## src/rtl/if_id_queue.sv

```systemverilog
// Fetch-to-decode decoupling FIFO: one-cycle latency from accept to head, no in->out bypass.
// in_ready is purely registered (count < DEPTH); flush empties the queue and drops a same-cycle push.
module if_id_queue #(
  parameter int              WIDTH     = 32,
  parameter int              DEPTH     = 2,
  parameter logic [WIDTH-1:0] NOP_INSTR = 32'h0000_0013
) (
  input  logic                         clk,
  input  logic                         rst,
  input  logic                         flush,
  input  logic                         in_valid,
  input  logic [WIDTH-1:0]             in_pc,
  input  logic [WIDTH-1:0]             in_instr,
  output logic                         in_ready,
  output logic                         out_valid,
  output logic [WIDTH-1:0]             out_pc,
  output logic [WIDTH-1:0]             out_instr,
  input  logic                         out_ready,
  output logic [$clog2(DEPTH+1)-1:0]   occupancy
);

  localparam int PW = (DEPTH > 1) ? $clog2(DEPTH) : 1;
  localparam int CW = $clog2(DEPTH + 1);
  localparam logic [CW-1:0] DEPTH_C  = CW'(DEPTH);
  localparam logic [PW-1:0] PTR_LAST = PW'(DEPTH - 1);

  logic [WIDTH-1:0] pc_q    [DEPTH];
  logic [WIDTH-1:0] instr_q [DEPTH];

  logic [PW-1:0] rd_q, rd_d;
  logic [PW-1:0] wr_q, wr_d;
  logic [CW-1:0] count_q, count_d;

  logic push;
  logic pop;

  // Explicit wrap so non-power-of-two depths never index past the last entry.
  function automatic logic [PW-1:0] ptr_inc(input logic [PW-1:0] p);
    return (p == PTR_LAST) ? '0 : p + PW'(1);
  endfunction

  assign in_ready  = (count_q < DEPTH_C);
  assign out_valid = (count_q != '0);
  assign occupancy = count_q;
  assign out_pc    = out_valid ? pc_q[rd_q]    : '0;
  assign out_instr = out_valid ? instr_q[rd_q] : NOP_INSTR;

  assign push = in_valid & in_ready;
  assign pop  = out_valid & out_ready;

  always_comb begin
    rd_d    = rd_q;
    wr_d    = wr_q;
    count_d = count_q;
    if (flush) begin
      rd_d    = '0;
      wr_d    = '0;
      count_d = '0;
    end else begin
      if (push) wr_d = ptr_inc(wr_q);
      if (pop)  rd_d = ptr_inc(rd_q);
      case ({push, pop})
        2'b10:   count_d = count_q + CW'(1);
        2'b01:   count_d = count_q - CW'(1);
        default: count_d = count_q;
      endcase
    end
  end

  always_ff @(posedge clk) begin
    if (rst) begin
      rd_q    <= '0;
      wr_q    <= '0;
      count_q <= '0;
    end else begin
      rd_q    <= rd_d;
      wr_q    <= wr_d;
      count_q <= count_d;
    end
  end

  // Storage needs no reset; only entries below count are ever observed.
  always_ff @(posedge clk) begin
    if (!rst && !flush && push) begin
      pc_q[wr_q]    <= in_pc;
      instr_q[wr_q] <= in_instr;
    end
  end

  always_ff @(posedge clk) begin
    if (!rst) begin
      assert (count_q <= DEPTH_C);
      assert (((int'(wr_q) - int'(rd_q) + DEPTH) % DEPTH) == (int'(count_q) % DEPTH));
    end
  end

endmodule

```

## config.mk

```make
export PLATFORM = asap7
export DESIGN_NAME = if_id_queue
export DESIGN_NICKNAME = d
export VERILOG_FILES = /design/src/rtl/if_id_queue.sv
export SDC_FILE = /design/constraint.sdc
export NUM_CORES = 1
export LEC_CHECK = 0
export BUFFER_PORTS_ARGS = -buffer_cell BUFx2_ASAP7_75t_R
export CAP_MARGIN = 20
export CORE_ASPECT_RATIO = 1.4
export CORE_UTILIZATION = 25
export CORNER = TC
export CTS_CLUSTER_DIAMETER = 25
export DETAILED_ROUTE_END_ITERATION = 10
export SLEW_MARGIN = 20
export SYNTH_ARGS = -nofsm -noshare
export SYNTH_HDL_FRONTEND = slang
export SYNTH_SLANG_ARGS = --single-unit
```

## constraint.sdc

```tcl
# times in ps, capacitances in fF
create_clock -name clk -period 280 [get_ports clk]
set_clock_uncertainty 20 [all_clocks]
set_input_delay 70 -clock clk [delete_from_list [all_inputs] [get_ports clk]]
set_output_delay 70 -clock clk [all_outputs]
set_load 1 [all_outputs]
```

==> run summary, run 1 <==
run status = finished, violations left
failing checks = setup timing
M2 Resource Use GR = 0.146
Hold Startpoint = in_instr[0]
top cells by area, synth = DFFHQNx1 (42%), OA211x2 (7.6%), OA21x2 (7.4%), AND4x1 (7.0%), OR4x1 (7.0%)
number of levels in the clock H-tree = 4
area occupied by multi-input gates = 41.7 um^2
routing usage on M3 = 0.127
vertical die dimension = 24.9 um
count of buffers inserted at the top-level ports = 136
Worst Setup Start Kind = flip-flop
total global routing track utilization = 0.0653
Seq/Total Area, Yosys = 0.415
slew at the pin with the worst max-slew slack = 128 ps
Pwr Density = 17000 mW/mm^2
die span in x = 18.3 um
routed length per instance = 2.28 um
number of storage elements in the synthesis netlist = 133
clock slew at reported path FFs = 13 ps
max-slew violation count = 0
cell taking the most area after synthesis = DFFHQNx1
Critical Path RT = 190 ps
detailed-route DRC error count = 0
area growth from synthesis to final layout = 25.4%
RSZ-0062 raised after global routing = yes
kind of end point of the critical path = primary output
max frequency = 2750 MHz
final count of negative-setup-slack endpoints = 66
Crit path arrival time = 274 ps
Critical Path Source = occupancy[1]$_SDFFE_PP0P_
global-route wire length before repair = 3700 um
area of the placeable core = 370 um^2
mean instance size in the synthesized netlist = 0.124 um^2
number of global-route vias before repair = 6940
highest-utilization routing layer at the global route stage = M2
relative slew slack = 0.601
count of nets left with antenna violations after detail routing = 0
time the worst path needs with I/O delays and setup = 364 ps
Total Power Consumption = 1.99 mW
critical path's slowest cell = DFFHQNx2
wire length after detailed routing = 2440 um
Hold Violations, Final = 0
worst-path cell chain = NAND2x2 -> BUFx10 -> OA211x2 -> BUFx2
reg-to-reg critical path startpoint = occupancy[1]$_SDFFE_PP0P_
# IOs = 137
ratio of cells with drive above 1 in the final layout = 0.473
path class of the lowest-slack min-delay path = input port to flip-flop
final HPWL from detailed placement = 1470 um
final estimated routing congestion in global placement = 0.520
worst-path fanout max = 35
number of buffers created by CTS = 17
worst supply voltage drop on vdd = 5400 uV
DR vias = 7243
net count after synthesis = 820
Setup WS post-layout = -84.1 ps
die area = 456 um^2
post-synthesis instance total = 751
Netlist cell types = 24
maxcap violations = 0
number of placement rows = 84
Final Cycle Share = 1.30
GR M4 Demand/Resource = 0.0206
final net count = 961
remaining global-route overflow = 0
initial drt markers = 116
dpl ws = -0.670 ps
post-synth design cell area = 93.4 um^2
Worst-Skew Late Latency = 79 ps
Sink Count = 133
Initial Util = 0.252
area fraction of the dominant cell type after synthesis = 0.415
summed negative setup slack over all endpoints = -5080 ps
critical path's largest stage delay = 64 ps
P_leak = 115 nW
crit path kind = flip-flop to primary output
Via density = 6.75
maximum number of pins on one net before global-route repair = 130
number of fillers in the final layout = 1733
Clk Tree Root Cell = BUFx8
CTS tree = built
number of search-and-repair iterations in the first detailed-routing pass = 3
area occupied by registers = 38.9 um^2
number of warnings issued by yosys = 1
number of diodes added for antenna fixing = 0
maximum clock insertion buffer count = 2
-- synth_stat cells (all sizes together) --
master and number:
DFFHQN 133, INV 132, BUF 77, AO21 68, OA21 68, NAND2 66
AND4 64, OR4 64, OA211 61, AND2 7, AND3 2, AOI21 2
NOR2 2, OR3 2, OAI21 1, OR2 1, XNOR2 1
-- critical path, delay by kind of cell (launching register included) --
| family | cells | cell delay [ps] |
|---|---|---|
| buf+inv | 2 | 51 |
| simple gates | 1 | 15 |
| flops | 1 | 64 |
| compound gates | 1 | 51 |
-- per-stage QoR --
step                 util  cell area [um^2]  hold WS (ps)  cells
finish              0.317               117          2.88   1073
global route        0.317               117         0.157   1073
CTS                 0.314               116         0.112   1067
detailed placement  0.286               106          47.2   1010
global placement    0.286               106          47.2   1010
floorplan               -              93.4          46.1    751
-- power breakdown --
part	switching (mW)	internal [mW]	total [mW]
Sequential	0.0603	0.788	0.849
Combinational	0.169	0.222	0.390
Clock	0.281	0.469	0.750
-- cell families after synthesis --
kind of cell | synth area share
xor+xnor | 0.00172
compound gates | 0.226
buf+inv | 0.141
flops | 0.415
simple gates | 0.217
-- state kept, by name, summed over array words and instances (netlist names), named ones only --
signal     flops
instr_q       64
occupancy      2
pc_q          64
rd_q           1
wr_q           1
-- cell usage in the layout, fill, tap and decap left out, types with 2 or more instances in the layout --
| master | n |
|---|---|
| AND2x2 | 6 |
| AND4x1 | 64 |
| AO21x1 | 18 |
| AO21x2 | 50 |
| AOI21x1 | 2 |
| BUFx10 | 2 |
| BUFx12f | 7 |
| BUFx16f | 16 |
| BUFx2 | 149 |
| BUFx24 | 4 |
| BUFx3 | 18 |
| BUFx4f | 4 |
| BUFx6f | 18 |
| DFFHQNx1 | 130 |
| DFFHQNx3 | 2 |
| INVx1 | 130 |
| INVx3 | 8 |
| INVx5 | 3 |
| NAND2x1 | 64 |
| NAND2x2 | 2 |
| OA211x2 | 61 |
| OA21x2 | 68 |
| OR3x1 | 2 |
| OR4x1 | 64 |
-- cell type report --
class	count	share of cell area
multi-input combinational	409	0.356
sequential	133	0.332
timing repair buffer	199	0.162
clock buffer	21	0.0513
inverter	132	0.0498
tap	168	0.0418
clock inverter	11	0.00760
-- routing by layer --
metal / part of all wire / routed length (um)
M7: 0 / 0
M6: 0 / 0
M5: 0.038 / 92
M4: 0.067 / 164
M3: 0.48 / 1170
M2: 0.42 / 1020
-- final timing paths --
path / end / slack, ps / cells after the start
setup / recovery: out_pc[25] / -84 / 4
hold / removal: instr_q[0][0]$_DFFE_PP_ / 3 / 3
setup reg to reg: pc_q[1][13]$_DFFE_PP_ / 4 / 6
hold reg to reg: instr_q[1][26]$_DFFE_PP_ / 47 / 2
-- timing repair --
action / in CTS / in global routing
resized for setup: 37 / 12
setup buffers: 7 / 1
setup endpoints to repair: 68 / 154
gates cloned: 2 / 0
hold endpoints to repair: 16 / 7
pin swaps: 4 / 0
hold buffers: 16 / 7
Note: power is estimated with default switching activity, not from simulation.
==> inputs of run 2 (changes only) <==
Settings changed: ABC_AREA from default to 1, RECOVER_POWER from default to 50.
Clock period 280 ps to 380 ps, I/O delays scaled along.
==> run 2 against run 1 <==
The run still ends with setup timing unresolved. Sequential power decreased by 28%. Worst setup slack improved by 73 ps. Hold slack improved by 14 ps. Routed wire length decreased by 3.1%. Flip-flop and latch count unchanged. Global-route usage decreased by 0.90 points. Final cell count increased by 4.3%. Utilization decreased by 0.98 points. Count of clock-buffer cells in the layout increased by 4. Critical path type unchanged.
==> run summary, run 2 <==
run status = finished, violations left
failing checks = setup timing
initial drt markers = 88
area growth from synthesis to final layout = 21.8%
Seq/Total Area, Yosys = 0.365
RSZ-0062 raised after global routing = yes
max-slew violation count = 0
final estimated routing congestion in global placement = 0.520
total global routing track utilization = 0.0563
Crit path arrival time = 276 ps
cell taking the most area after synthesis = DFFHQNx1
crit path kind = flip-flop to primary output
Total Power Consumption = 1.61 mW
number of levels in the clock H-tree = 4
Pwr Density = 12500 mW/mm^2
die area = 513 um^2
number of diodes added for antenna fixing = 0
ratio of cells with drive above 1 in the final layout = 0.397
number of global-route vias before repair = 7032
Netlist cell types = 22
worst supply voltage drop on vdd = 4010 uV
DR vias = 7096
vertical die dimension = 26.4 um
die span in x = 19.4 um
maximum number of pins on one net before global-route repair = 65
P_leak = 111 nW
share of total power in the clock network = 0.407
Sink Count = 133
most common cell in the netlist = NOR2x1
dpl ws = 44.2 ps
clock slew at reported path FFs = 13 ps
max frequency = 2560 MHz
maxcap violations = 0
final net count = 996
top flip-flop cell by instance count after synthesis = DFFHQNx1
final HPWL from detailed placement = 1490 um
final count of negative-setup-slack endpoints = 64
number of warnings issued by yosys = 1
P_int = 1.18 mW
global-route wire length before repair = 3600 um
Initial Util = 0.252
count of nets left with antenna violations after detail routing = 0
time the worst path needs with I/O delays and setup = 391 ps
post-synth design cell area = 106 um^2
mean instance size in the synthesized netlist = 0.131 um^2
wire length after detailed routing = 2370 um
combinational share of power = 0.214
slew at the pin with the worst max-slew slack = 294 ps
count of hold buffers inserted by post-cts repair = 0
most common cell after layout, fill and taps aside = NOR2x1
Worst Setup Start Kind = flip-flop
maximum clock insertion buffer count = 2
Switching Fraction = 0.271
final std cell area, no fill = 130 um^2
Setup WS post-layout = -11.3 ps
Final Cycle Share = 1.03
number of placement rows = 90
Flop pwr share = 0.379
share of flip-flops with an asynchronous set or reset after synthesis = 0
remaining global-route overflow = 0
relative slew slack = 0.0822
count of buffers inserted at the top-level ports = 136
number of buffers created by CTS = 17
worst-path fanout max = 15
ranking of synthesized cells by instance count = NOR2x1 (179), DFFHQNx1 (133), INVx1 (71)
detailed-route DRC error count = 0
Hold Violations, Final = 0
top cells by area, synth = DFFHQNx1 (36%), NOR2x1 (15%), NOR3x1 (9.6%), AOI21x1 (7.5%), OA211x2 (6.7%)
net switching power = 0.437 mW
Via density = 6.34
number of storage elements in the synthesis netlist = 133
Worst-Skew Late Latency = 80 ps
number of search-and-repair iterations in the first detailed-routing pass = 4
area of the placeable core = 423 um^2
post-synthesis instance total = 809
Clk Tree Root Cell = BUFx8
# IOs = 137
number of fillers in the final layout = 1900
net count after synthesis = 878
CTS tree = built
Critical Path RT = 265 ps
area fraction of the dominant cell type after synthesis = 0.365
cell area after placement = 118 um^2
path class of the lowest-slack min-delay path = input port to flip-flop
kind of end point of the critical path = primary output
routed length per instance = 2.11 um
most frequent cells in the layout = NOR2x1 (179), DFFHQNx1 (132), BUFx2 (127)
-- run 2: worst max-delay path: stages, from the launching register on --
cell and delay (ps):
DFFHQNx3 75, BUFx12f 28, BUFx12f 22, NAND2x1 14, OA211x2 27, BUFx2 19
-- run 2: final timing paths --
path	from	endpoint	slack (ps)	depth (start not counted)
worst max-delay path	flip-flop	out_pc[12]	-11	5
worst min-delay path	in_pc[29]	pc_q[1][29]$_DFFE_PP_	17	3
worst max register to register	occupancy[1]$_SDFFE_PP0P_	pc_q[0][24]$_DFFE_PP_	8	5
worst min register to register	rd_q$_SDFFE_PP0P_	flip-flop	41	1
-- run 2: routing by layer --
layer,share of wire,global-route usage,wire length (um),up-vias
M1,-,-,-,2861
M2,0.41,0.120,979,3877
M3,0.48,0.111,1140,280
M4,0.066,0.0219,157,78
M5,0.037,0.0224,87,0
M6,0,0,0,0
M7,0,0,0,-
-- run 2: per-stage QoR --
step	utilization	setup TNS (ps)	std cells	hold WS (ps)
2_1_floorplan	-	0	809	40.2
3_3_place_gp	0.279	0	1078	40.7
3_5_place_dp	0.279	0	1078	42.4
4_1_cts	0.302	-790	1114	12.4
5_1_grt	0.307	-1121	1119	13.0
6_report	0.307	-524	1119	16.8
-- run 2: timing repair --
item / 4_1_cts / 5_1_grt
setup buffers: 4 / 1
pin swaps: 1 / 6
gates cloned: 1 / 5
resized for setup: 30 / 40
endpoints found under the setup margin: 59 / 64
-- run 2: area by class of cell --
cell class              instances  area, um^2  area share
multi-input cells             536        59.1       0.456
flip-flops and latches        133        38.8       0.300
repair buffers                167        14.9       0.115
clock buffers                  25        7.79      0.0601
well taps                     180        5.25      0.0405
inverters                      72        3.30      0.0254
clock inverters                 6       0.496     0.00383
-- run 2: power groups by stage --
stage / Sequential (mW) / Combinational, mW / Clock (mW)
6_report: 0.612 / 0.345 / 0.656
5_1_grt: 0.617 / 0.366 / 0.680
4_1_cts: 0.609 / 0.344 / 0.666
3_5_place_dp: 0.620 / 0.338 / 0
3_3_place_gp: 0.620 / 0.335 / 0
2_1_floorplan: 0.616 / 0.289 / 0
-- run 2: cells by family after synthesis --
family                 Yosys count  synth area share
AOI/OAI and AO/OA              197             0.206
DFF                            133             0.365
buffers and inverters          140            0.0900
and+or+nand+nor                339             0.339
==> inputs of run 3 (changes only) <==
Settings changed: PLACE_DENSITY from default to 0.4.
==> run 3 against run 2 <==
The run still ends with setup timing unresolved. Clock power decreased by 4.3%. Sequential power about the same. Count of clock-buffer cells in the layout increased by 2. First-iteration DRC count increased by 110%. Critical path depth did not move. Combinational power shrank 1%.
==> run summary, run 3 (same netlist as run 2, synthesis figures left out) <==
reg-to-reg critical path startpoint = occupancy[1]$_SDFFE_PP0P_
CTS tree = built
max frequency = 2550 MHz
Via density = 6.22
maximum clock insertion buffer count = 2
summed negative setup slack over all endpoints = -579 ps
worst-path cell chain = BUFx12f -> BUFx16f -> NAND2x1 -> OA211x2 -> BUFx2
Crit path arrival time = 278 ps
maxcap violations = 0
wire length after detailed routing = 2570 um
Critical Path RT = 265 ps
Final Cycle Share = 1.03
Top delay family on crit path = flip-flops
run status = finished, violations left
clock slew at reported path FFs = 13 ps
count of hold buffers inserted by post-cts repair = 0
Total Power Consumption = 1.58 mW
final estimated routing congestion in global placement = 0.514
RSZ-0062 raised after global routing = yes
crit path kind = flip-flop to primary output
number of placement rows = 90
worst supply voltage drop on vdd = 4040 uV
worst path bufs/invs = 3
final net count = 992
cell area after placement = 118 um^2
area occupied by registers = 38.8 um^2
area occupied by multi-input gates = 58.6 um^2
detailed-route DRC error count = 0
final std cell area, no fill = 128 um^2
final HPWL from detailed placement = 1530 um
critical path's slowest cell = DFFHQNx3
number of diodes added for antenna fixing = 0
WHS = 18.8 ps
P_leak = 110 nW
remaining global-route overflow = 0
Final Core Density = 0.304
number of search-and-repair iterations in the first detailed-routing pass = 4
Initial Util = 0.252
final count of negative-setup-slack endpoints = 64
slew at the pin with the worst max-slew slack = 296 ps
most common cell after layout, fill and taps aside = NOR2x1
relative slew slack = 0.0752
Sink Count = 133
max-slew violation count = 0
maximum number of pins on one net before global-route repair = 73
critical path's largest stage delay = 74 ps
routed length per instance = 2.30 um
path class of the lowest-slack min-delay path = input port to flip-flop
number of levels in the clock H-tree = 4
vertical die dimension = 26.4 um
worst-path fanout max = 20
count of buffers inserted at the top-level ports = 136
failing checks = setup timing
# IOs = 137
R2R setup slack = 20 ps
Clk Tree Root Cell = BUFx8
ratio of cells with drive above 1 in the final layout = 0.383
Pwr Density = 12300 mW/mm^2
number of global-route vias before repair = 6801
area growth from synthesis to final layout = 20.6%
initial drt markers = 188
Hold Startpoint = in_instr[18]
die span in x = 19.4 um
die area = 513 um^2
total global routing track utilization = 0.0618
most frequent cells in the layout = NOR2x1 (180), DFFHQNx1 (132), BUFx2 (121)
number of buffers created by CTS = 17
time the worst path needs with I/O delays and setup = 393 ps
global-route wire length before repair = 3870 um
DR vias = 6931
Setup WS post-layout = -12.8 ps
Hold Violations, Final = 0
Worst-Skew Late Latency = 79 ps
count of nets left with antenna violations after detail routing = 0
number of fillers in the final layout = 1984
kind of end point of the critical path = primary output
area of the placeable core = 423 um^2
Worst Setup Start Kind = flip-flop
## run 3: cell count changes in the layout (fill, tap and decap cells not counted), moves of 4 or more
cell	delta
NAND2x1	+7
NAND2x2	-7
BUFx3	+5
BUFx6f	-4
BUFx2	-6
## run 3: final cells by class
type | count | share of cell area
multi-input cells | 536 | 0.457
clock buffers | 27 | 0.0597
inverters | 72 | 0.0251
well taps | 180 | 0.0409
repair buffers | 163 | 0.113
clock inverters | 3 | 0.00170
flip-flops and latches | 133 | 0.303
## run 3: layer usage
metal / wire length [um] / part of all wire / global-route usage
M2: 1090 / 0.42 / 0.135
M3: 1270 / 0.49 / 0.125
M4: 132 / 0.051 / 0.0209
M5: 79 / 0.031 / 0.0204
M6: 0 / 0 / 0
M7: 0 / 0 / 0
## run 3: worst min-delay path, cell delays in order
cell,delay (ps)
BUFx2,18
NOR2x1,11
NOR2x1,8
## run 3: final timing paths
kind	to	depth (start not counted)
hold reg to reg	flip-flop	1
setup / recovery	out_pc[8]	5
setup reg to reg	pc_q[0][0]$_DFFE_PP_	5
hold / removal	instr_q[1][18]$_DFFE_PP_	3
## run 3: what timing repair did
item                                    CTS  global route
endpoints found under the setup margin   64            64
gates cloned                              6             0
setup buffers                             5             0
resized for setup                        46            12
pin swaps                                15             3
hold endpoints to repair                  0             0
## run 3: where the power goes
| group | switching, mW | internal [mW] |
|---|---|---|
| Clock | 0.200 | 0.428 |
| Sequential | 0.0444 | 0.567 |
| Combinational | 0.180 | 0.162 |
## run 3: through the flow
stage	worst slack [ps]	cells
2_1_floorplan	85.2	809
3_3_place_gp	45.4	1073
3_5_place_dp	46.2	1073
4_1_cts	-16.2	1114
5_1_grt	-24.0	1114
6_report	-12.8	1114
